`src/rtl/ptp_pkg.sv`:
```
// Shared constants and types for the Pico host <-> manchester_baby byte link.
package ptp_pkg;

  localparam int PTP_WORD_BYTES = 4;
  localparam int PTP_TX_BYTES   = 8;

  typedef logic [1:0] rx_lane_t;
  typedef logic [2:0] tx_lane_t;

  typedef enum logic {
    FILL = 1'b0,
    FULL = 1'b1
  } rx_state_e;

endpackage

```
`src/rtl/ptp_toggle_sync.sv`:
```
// Multi-flop synchroniser for one asynchronous host line, plus a registered
// XOR edge detector. level_o is the synchronised level; edge_o pulses for one
// cycle after every transition of that level. SYNC_STAGES must be at least 2.
module ptp_toggle_sync #(
  parameter int SYNC_STAGES = 2
) (
  input  logic clk,
  input  logic rst_n,
  input  logic d_i,
  output logic level_o,
  output logic edge_o
);

  logic [SYNC_STAGES-1:0] sync_q;
  logic                   prev_q;
  logic                   edge_q;

  // Shift the raw line through the chain, then compare against its last value.
  always_ff @(posedge clk or negedge rst_n) begin
    if (!rst_n) begin
      sync_q <= '0;
      prev_q <= 1'b0;
      edge_q <= 1'b0;
    end else begin
      sync_q <= {sync_q[SYNC_STAGES-2:0], d_i};
      prev_q <= sync_q[SYNC_STAGES-1];
      edge_q <= sync_q[SYNC_STAGES-1] ^ prev_q;
    end
  end

  assign level_o = sync_q[SYNC_STAGES-1];
  assign edge_o  = edge_q;

endmodule

```
`src/rtl/ptp_sync_link.sv`:
```
// Byte link between the Pico host pins and the manchester_baby core.
// RX: four host bytes (LSB lane first) are assembled into one 32-bit word that
// is offered to the core with a valid/ready handshake.
// Handshake: word_o is transferred on every rising edge where word_valid_o and
// word_ready_i are both high; word_o is stable while word_valid_o is high, and
// word_valid_o only falls on a transfer or on a host link reset.
// TX: a loaded {data, addr} pair is presented to the host one byte per host
// step. ADDR_W must be less than 32.
module ptp_sync_link
  import ptp_pkg::*;
#(
  parameter int SYNC_STAGES = 2,
  parameter int ADDR_W      = 5
) (
  input  logic              clk,
  input  logic              rst_n,
  input  logic [7:0]        host_byte_i,
  input  logic              host_rx_tgl_i,
  input  logic              host_tx_tgl_i,
  input  logic              host_rst_n_i,
  output logic [31:0]       word_o,
  output logic              word_valid_o,
  input  logic              word_ready_i,
  input  logic              tx_load_i,
  input  logic [ADDR_W-1:0] tx_addr_i,
  input  logic [31:0]       tx_data_i,
  output logic [7:0]        host_byte_o,
  output logic              tx_done_o,
  output logic              overrun_o
);

  logic rx_ev;
  logic tx_ev;
  logic link_rst_n;
  logic rst_edge_unused;

  ptp_toggle_sync #(.SYNC_STAGES(SYNC_STAGES)) u_rx_sync (
    .clk     (clk),
    .rst_n   (rst_n),
    .d_i     (host_rx_tgl_i),
    .level_o (),
    .edge_o  (rx_ev)
  );

  ptp_toggle_sync #(.SYNC_STAGES(SYNC_STAGES)) u_tx_sync (
    .clk     (clk),
    .rst_n   (rst_n),
    .d_i     (host_tx_tgl_i),
    .level_o (),
    .edge_o  (tx_ev)
  );

  // Host reset is a level: only the synchronised level is used.
  ptp_toggle_sync #(.SYNC_STAGES(SYNC_STAGES)) u_hrst_sync (
    .clk     (clk),
    .rst_n   (rst_n),
    .d_i     (host_rst_n_i),
    .level_o (link_rst_n),
    .edge_o  (rst_edge_unused)
  );

  // ---------------------------------------------------------------- RX side
  rx_state_e   rx_state_q;
  rx_lane_t    idx_q;
  logic [31:0] word_q;
  logic        valid_q;
  logic        overrun_q;
  logic        handshake;

  assign handshake = valid_q & word_ready_i;

  // RX assembly FSM: fill lanes, hold the full word until the core takes it.
  always_ff @(posedge clk or negedge rst_n) begin
    if (!rst_n) begin
      rx_state_q <= FILL;
      idx_q      <= '0;
      word_q     <= '0;
      valid_q    <= 1'b0;
      overrun_q  <= 1'b0;
    end else if (!link_rst_n) begin
      // Partial lanes are abandoned; word_q keeps its last contents.
      rx_state_q <= FILL;
      idx_q      <= '0;
      valid_q    <= 1'b0;
      overrun_q  <= 1'b0;
    end else begin
      case (rx_state_q)
        FILL: begin
          if (rx_ev) begin
            word_q[{idx_q, 3'b000} +: 8] <= host_byte_i;
            if (idx_q == rx_lane_t'(PTP_WORD_BYTES - 1)) begin
              idx_q      <= '0;
              valid_q    <= 1'b1;
              rx_state_q <= FULL;
            end else begin
              idx_q <= idx_q + rx_lane_t'(1);
            end
          end
        end
        FULL: begin
          if (handshake) begin
            valid_q    <= 1'b0;
            rx_state_q <= FILL;
            // A byte landing on the transfer cycle starts the next word.
            if (rx_ev) begin
              word_q[7:0] <= host_byte_i;
              idx_q       <= rx_lane_t'(1);
            end
          end else if (rx_ev) begin
            overrun_q <= 1'b1;
          end
        end
        default: rx_state_q <= FILL;
      endcase
    end
  end

  assign word_o       = word_q;
  assign word_valid_o = valid_q;
  assign overrun_o    = overrun_q;

  // ---------------------------------------------------------------- TX side
  logic [63:0] shadow_q, shadow_d;
  tx_lane_t    tidx_q, tidx_d;
  logic [7:0]  byte_q, byte_d;
  logic        done_q, done_d;

  // Next TX state: host reset beats load, load beats a step.
  always_comb begin
    shadow_d = shadow_q;
    tidx_d   = tidx_q;
    done_d   = 1'b0;
    if (!link_rst_n) begin
      tidx_d = '0;
    end else if (tx_load_i) begin
      shadow_d = {tx_data_i, {(32 - ADDR_W){1'b0}}, tx_addr_i};
      tidx_d   = '0;
    end else if (tx_ev) begin
      tidx_d = tidx_q + tx_lane_t'(1);
      done_d = (tidx_q == tx_lane_t'(PTP_TX_BYTES - 1));
    end
    byte_d = shadow_d[{tidx_d, 3'b000} +: 8];
  end

  // TX registers; the outgoing byte is registered from the next-state index.
  always_ff @(posedge clk or negedge rst_n) begin
    if (!rst_n) begin
      shadow_q <= '0;
      tidx_q   <= '0;
      byte_q   <= '0;
      done_q   <= 1'b0;
    end else begin
      shadow_q <= shadow_d;
      tidx_q   <= tidx_d;
      byte_q   <= byte_d;
      done_q   <= done_d;
    end
  end

  assign host_byte_o = byte_q;
  assign tx_done_o   = done_q;

endmodule

```
`config.mk`:
```
export PLATFORM = asap7
export DESIGN_NAME = ptp_sync_link
export DESIGN_NICKNAME = d
export VERILOG_FILES = /design/src/rtl/ptp_pkg.sv /design/src/rtl/ptp_toggle_sync.sv /design/src/rtl/ptp_sync_link.sv
export SDC_FILE = /design/constraint.sdc
export NUM_CORES = 1
export LEC_CHECK = 0
export ABC_CLOCK_PERIOD_IN_PS = 638
export BUFFER_PORTS_ARGS = -buffer_cell BUFx2_ASAP7_75t_R
export CAP_MARGIN = 10
export CORE_MARGIN = 1.2
export CORE_UTILIZATION = 45
export CORNER = BC
export DETAILED_ROUTE_END_ITERATION = 8
export PLACE_DENSITY_LB_ADDON = 0.15
export SLEW_MARGIN = 15
export SYNTH_ARGS = -nofsm -noshare
export SYNTH_HDL_FRONTEND = slang
export SYNTH_HIERARCHICAL = 1
export SYNTH_MINIMUM_KEEP_SIZE = 0
export SYNTH_SLANG_ARGS = --single-unit
```
`constraint.sdc`:
```
# times in ps, capacitances in fF
create_clock -name clk -period 638 [get_ports clk]
set_input_delay 95.7 -clock clk [delete_from_list [all_inputs] [get_ports clk]]
set_output_delay 95.7 -clock clk [all_outputs]
set_load 1 [all_outputs]
```
==> results.md, run 1 <==
* Number of DRC markers after the initial detailed-route iteration at 126
* Actual slew at the worst max-slew pin at 253 ps
* N_diodes at 0
* Die width at 16.1 µm
* Util after Layout at 55.4%
* Final setup TNS at 0 ps
* # rows at 50
* Detailed-route DRC error count at 0
* Placed wire-length estimate at 1.19 mm
* Final hold violation count at 0
* Router iterations before antenna repair at 4
* CP max stage delay at 94 ps
* Total track usage at 8.04%
* CTS root buffer: BUFx4
* CP endpoint kind: flop
* TritonCTS clock tree: built
* Vias in the first global route at 5140
* CP delay by family, top: buffers and inverters
* Nets at 795
* Slowest cell on crit path: OR3x1
* Required @ worst endpoint at 685 ps
* Clk slew on worst S/H paths at 11 ps
* Clk sinks at 123
* Mapped Area at 84.2 µm²
* Post-CTS setup buffers at 0
* Number of CTS-inserted buffers at 17
* Achievable Freq at 2760 MHz
* Routed M3 length at 771 µm
* Vert. Die Dim at 16.1 µm
* Class of the worst hold path: flop to flop
* R2r setup slk at 276 ps
* Final period utilization at 56.7%
* Leakage power at 45.4 nW
* Die Area at 259 µm²
* Max-Cap Viols at 0
* M2 wire length at 697 µm
* Num ports at 95
* Number of cells on the worst reg-to-reg path at 7
* Worst Path Buf+Inv at 3
* CP Depth at 7
* Setup Skew at 3.76 ps
* Maximum clock path buffer count at 2
* Layout cell share with drive strength beyond 1 at 26.7%
* Starting density of the core at 45.9%
* Port Buffers at 94
* Slew Viols, Final at 0
* Sequential Area at 46.6 µm²
* Vias at 5589
* Relative slew slack at 21.0%
* Total core area at 184 µm²
* Fillers at 986
* Via-to-Cell Ratio at 6.53
* Critical path class: flop to flop
* Largest net degree at the start of global routing at 68
* Routed WL per cell at 1.96 µm
* Syn Area/Cell at 0.155 µm²
* Final min period at 362 ps
* CP Cell Sequence: INVx1 > INVx2 > OR3x1 > INVx6 > NAND2x1 > AND4x1 > OA22x2
* Clk Latency, worst-skew pair at 62 ps
* R2R Path Start: u_hrst_sync/sync_q[1]$_DFF_PN0_
* Syn-to-layout area delta at 20.7%
* Global-route wire length before repair at 2.68 mm
* Maximum VDD drop at 2.51 mV
* Synth Instances at 542
* Drt total wl at 1.68 mm
* Yosys warns at 35
* M4 wire len at 149 µm
* Worst path arrival time at 408 ps
* Overflow left after global routing at 0
* RSZ-0062 raised after global routing: false
* Reg2reg end: host_byte_o[5]$_DFF_PN0_
* Worst Setup Start Kind: flop
* Placer Congestion at 0.557
* Outcome: finished, final reports clean
* CTS H-Tree Depth at 4
* CP startpoint: u_hrst_sync/sync_q[1]$_DFF_PN0_
* Power per cell area at 8410 nW/µm²
* Post-CTS sizing at 0
* Crit path to: host_byte_o[5]$_DFF_PN0_
* Critical path fanouts, max at 33
* Detail Route Antenna Nets at 0
* Area occupied by multi-input gates at 31.4 µm²
* Final setup vio count at 0
* CTS Hold Bufs at 0
## worst min path at each step
stage / from / to / slack (ps) / cells after the start
2_1_floorplan: u_hrst_sync/sync_q[0]$_DFF_PN0_ / u_hrst_sync/sync_q[1]$_DFF_PN0_ / 31 / 1
3_3_place_gp: u_rx_sync/sync_q[0]$_DFF_PN0_ / u_rx_sync/sync_q[1]$_DFF_PN0_ / 31 / 1
3_5_place_dp: u_tx_sync/sync_q[0]$_DFF_PN0_ / u_tx_sync/sync_q[1]$_DFF_PN0_ / 31 / 1
4_1_cts: host_rx_tgl_i / u_rx_sync/sync_q[0]$_DFF_PN0_ / 31 / 1
5_1_grt: host_rst_n_i / u_hrst_sync/sync_q[0]$_DFF_PN0_ / 29 / 1
6_report: u_rx_sync/sync_q[0]$_DFF_PN0_ / u_rx_sync/sync_q[1]$_DFF_PN0_ / 32 / 1
## sequential cells by signal (all words and copies together), names as in the netlist, 2 cells and up
signal / count
idx_q: 2
host_byte_o: 8
shadow_q: 64
u_tx_sync/sync_q: 2
u_rx_sync/sync_q: 2
u_hrst_sync/sync_q: 2
word_o: 32
tidx_q: 3
## layer usage
metal	global-route usage, %	vias to the layer above	share of wire (%)
M7	0	-	0
M6	0	0	0
M5	2.78	0	3.7
M4	3.00	73	8.9
M3	14.1	332	46
M2	20.1	3131	41
M1	-	2053	-
## cell type report
cell class                 count  area share (%)
clock buffer                  21            4.17
clock inverter                11           0.960
inverter                      71            3.17
multi-input combinational    312            30.9
sequential                   123            45.8
tap                          100            2.87
tie                          123            5.29
timing repair buffer          95            6.84
## power breakdown
part | internal, W | switching, W | leakage (nW)
sequential | 0.000290 | 0.0000316 | 13.8
combinational | 0.000110 | 0.0000960 | 26.8
clock | 0.000197 | 0.000132 | 4.78
## stage by stage
step | setup WS (ps) | total power [W] | std cells | area [µm²] | hold WS, ps
detailed placement | 287 | 0.000532 | 824 | 96.5 | 31.1
global route | 262 | 0.000883 | 856 | 102 | 28.8
finish | 276 | 0.000856 | 856 | 102 | 31.8
floorplan | 393 | 0.000467 | 661 | 89.4 | 30.8
CTS | 283 | 0.000860 | 856 | 102 | 30.9
global placement | 292 | 0.000530 | 824 | 96.5 | 31.3
## layout by cell type (no fill, tap or decap), types with 6 or more instances in the layout
cell type and count:
OR3x1 11, TIEHIx1 123, OR4x1 6, AND2x2 10
AND3x1 7, INVx4 6, DFFASRHQNx1 123, OAI21x1 12
AO21x1 45, OA21x2 40, AND4x1 25, NOR2x1 53
INVx1 67, OR2x2 6, BUFx10 16, NAND2x1 61
BUFx2 93
Power figures use the tool's default switching activity.
==> inputs of run 2 (changes only) <==
ABC_CLOCK_PERIOD_IN_PS = 370   (was 638)
clock period = 370 ps   (was 638 ps; I/O delays follow)
==> run 2 against run 1 <==
Compared with the run above:
- sequential share of layout area down 0.17 points
- fmax increased by 38%
- global-route usage increased by 0.12 points
- die area stayed put
- routed wire length rose by 1.7%
- critical path type unchanged
- highest routed layer unchanged
- largest power group is now registers
- critical endpoint is now shadow_q[2]$_DFF_PN0_
- cell area up 0.37%
- clock skew hardly changed
- final cell count increased by 0.70%
- critical path depth fell by 2
==> results.md, run 2 (synthesis results as in run 1) <==
* M4 wire len at 171 µm (was 149 µm)
* Largest Register: shadow_q (unchanged)
* Clk slew on worst S/H paths at 10 ps (was 11 ps)
* Vias in the first global route at 5180 (was 5140)
* Commonest non-fill, non-tap cells in the layout: DFFASRHQNx1, TIEHIx1, BUFx2 (unchanged)
* Syn-to-layout area delta at 21.2% (was 20.7%)
* Global-route wire length before repair at 2.72 mm (was 2.68 mm)
* Final setup vio count at 0 (unchanged)
* # rows at 50 (unchanged)
* CP max stage delay at 51 ps (was 94 ps)
* Area occupied by multi-input gates at 31.4 µm² (unchanged)
* Class of the worst hold path: input pin to asynchronous set/reset pin (was flop to flop)
* CP startpoint: u_hrst_sync/sync_q[1]$_DFF_PN0_ (unchanged)
* Slew Viols, Final at 0 (unchanged)
* Post-CTS sizing at 0 (unchanged)
* Final setup TNS at 0 ps (unchanged)
* R2r setup slk at 107 ps (was 276 ps)
* RSZ-0062 raised after global routing: false (unchanged)
* Actual slew at the worst max-slew pin at 201 ps (was 253 ps)
* Vert. Die Dim at 16.1 µm (unchanged)
* Post-CTS setup buffers at 0 (unchanged)
* M2 wire length at 701 µm (was 697 µm)
* Final min period at 263 ps (was 362 ps)
* Clk sinks at 123 (unchanged)
* Crit path to: shadow_q[2]$_DFF_PN0_ (was host_byte_o[5]$_DFF_PN0_)
* Placer Congestion at 0.547 (was 0.557)
* Drt total wl at 1.71 mm (was 1.68 mm)
* Overflow left after global routing at 0 (unchanged)
* Leakage power at 45.7 nW (was 45.4 nW)
* CTS H-Tree Depth at 4 (unchanged)
* CP delay by family, top: buffers and inverters (unchanged)
* Largest net degree at the start of global routing at 64 (was 68)
* Maximum VDD drop at 4.24 mV (was 2.51 mV)
* Worst Path Buf+Inv at 3 (unchanged)
* Power per cell area at 14200 nW/µm² (was 8410 nW/µm²)
* Detail Route Antenna Nets at 0 (unchanged)
* Critical path class: flop to flop (unchanged)
* TritonCTS clock tree: built (unchanged)
* Setup Skew at 3.73 ps (was 3.76 ps)
* Min Hold Slack at 3.25 ps (was 31.8 ps)
* Achievable Freq at 3810 MHz (was 2760 MHz)
* Detailed-route DRC error count at 0 (unchanged)
* CP Depth at 5 (was 7)
* Layout cell share with drive strength beyond 1 at 27.3% (was 26.7%)
* Maximum clock path buffer count at 2 (unchanged)
* Final hold violation count at 0 (unchanged)
* Reg2reg end: shadow_q[2]$_DFF_PN0_ (was host_byte_o[5]$_DFF_PN0_)
* Total core area at 184 µm² (unchanged)
* Slowest cell on crit path: BUFx3 (was OR3x1)
* Routed M3 length at 783 µm (was 771 µm)
* Relative slew slack at 37.1% (was 21.0%)
* Router iterations before antenna repair at 4 (unchanged)
* Routed WL per cell at 1.98 µm (was 1.96 µm)
* Die width at 16.1 µm (unchanged)
* Starting density of the core at 45.9% (unchanged)
* R2R Path Start: u_hrst_sync/sync_q[1]$_DFF_PN0_ (unchanged)
* CP Cell Sequence: INVx1 > BUFx3 > NAND2x2 > BUFx3 > OA21x2 (was INVx1 > INVx2 > OR3x1 > INVx6 > NAND2x1 > AND4x1 > OA22x2)
* Worst Setup Start Kind: flop (unchanged)
* Sequential Area at 46.6 µm² (unchanged)
* Number of DRC markers after the initial detailed-route iteration at 181 (was 126)
* Nets at 803 (was 795)
* Util after Layout at 55.6% (was 55.4%)
* Clk Latency, worst-skew pair at 62 ps (about the same)
* Max-Cap Viols at 0 (unchanged)
* Final period utilization at 71.0% (was 56.7%)
* Port Buffers at 94 (unchanged)
* CTS root buffer: BUFx4 (unchanged)
* Total track usage at 8.16% (was 8.04%)
* Num ports at 95 (unchanged)
* Required @ worst endpoint at 416 ps (was 685 ps)
* Number of flip-flops in the largest register at 64 (unchanged)
* Critical path fanouts, max at 38 (was 33)
* Number of cells on the worst reg-to-reg path at 5 (was 7)
* Die Area at 259 µm² (unchanged)
* CP endpoint kind: flop (unchanged)
* Via-to-Cell Ratio at 6.51 (was 6.53)
* N_diodes at 0 (unchanged)
* Outcome: finished, final reports clean (unchanged)
* Fillers at 986 (unchanged)
* Number of CTS-inserted buffers at 17 (unchanged)
* Placed wire-length estimate at 1.24 mm (was 1.19 mm)
* Vias at 5614 (was 5589)
* Worst path arrival time at 308 ps (was 408 ps)
* Top cell by count, worst path: BUFx3
==> run 2: stage by stage <==
stage	worst slack [ps]	instance area [µm²]	total power (W)	std cells
2_1_floorplan	165	89.4	0.000806	661
3_3_place_gp	113	97.0	0.000913	829
3_5_place_dp	111	97.0	0.000917	829
4_1_cts	110	102	0.00145	862
5_1_grt	99.1	102	0.00149	862
6_report	107	102	0.00145	862
==> run 2: power by group <==
| part | switching, W | internal (W) | leakage (nW) |
|---|---|---|---|
| clock | 0.000201 | 0.000336 | 4.44 |
| sequential | 0.0000534 | 0.000500 | 13.8 |
| combinational | 0.000167 | 0.000188 | 27.4 |
| total | 0.000422 | 0.00102 | 45.7 |
==> run 2: worst min path at each step <==
stage / to / slack (ps) / from / depth (start not counted)
after floorplan: u_hrst_sync/sync_q[1]$_DFF_PN0_ / 31 / u_hrst_sync/sync_q[0]$_DFF_PN0_ / 1
after global placement: u_rx_sync/sync_q[1]$_DFF_PN0_ / 31 / u_rx_sync/sync_q[0]$_DFF_PN0_ / 1
after detailed placement: u_tx_sync/sync_q[1]$_DFF_PN0_ / 32 / u_tx_sync/sync_q[0]$_DFF_PN0_ / 1
after CTS: u_rx_sync/sync_q[0]$_DFF_PN0_ / 3 / host_rx_tgl_i / 2
after global routing: u_rx_sync/sync_q[0]$_DFF_PN0_ / 1 / host_rx_tgl_i / 2
final: shadow_q[15]$_DFF_PN0_ / 3 / rst_n / 1
==> run 2: final cells by class <==
| type | count | area share [%] |
|---|---|---|
| clock inverter | 5 | 0.400 |
| multi-input combinational | 312 | 30.7 |
| inverter | 71 | 3.16 |
| tap | 100 | 2.86 |
| timing repair buffer | 103 | 7.51 |
| tie | 123 | 5.27 |
| clock buffer | 25 | 4.38 |
| sequential | 123 | 45.7 |
==> run 2: repair_timing <==
item / CTS / global route
hold buffers: 3 / 0
hold endpoints to repair: 3 / 0
setup endpoints to repair: 0 / 0
==> run 2: worst reg2reg max path, stage delays in order (launching register included) <==
cell         delay (ps)
DFFASRHQNx1          39
INVx1                26
BUFx3                36
NAND2x2              54
BUFx3                51
OA21x2               41
==> run 2: per-layer routing <==
metal | GRT usage [%] | part of all wire, % | vias to the layer above
M1 | - | - | 2066
M2 | 20.4 | 41 | 3159
M3 | 14.7 | 46 | 326
M4 | 2.99 | 10 | 63
M5 | 2.34 | 3.0 | 0
M6 | 0 | 0 | 0
M7 | 0 | 0 | -
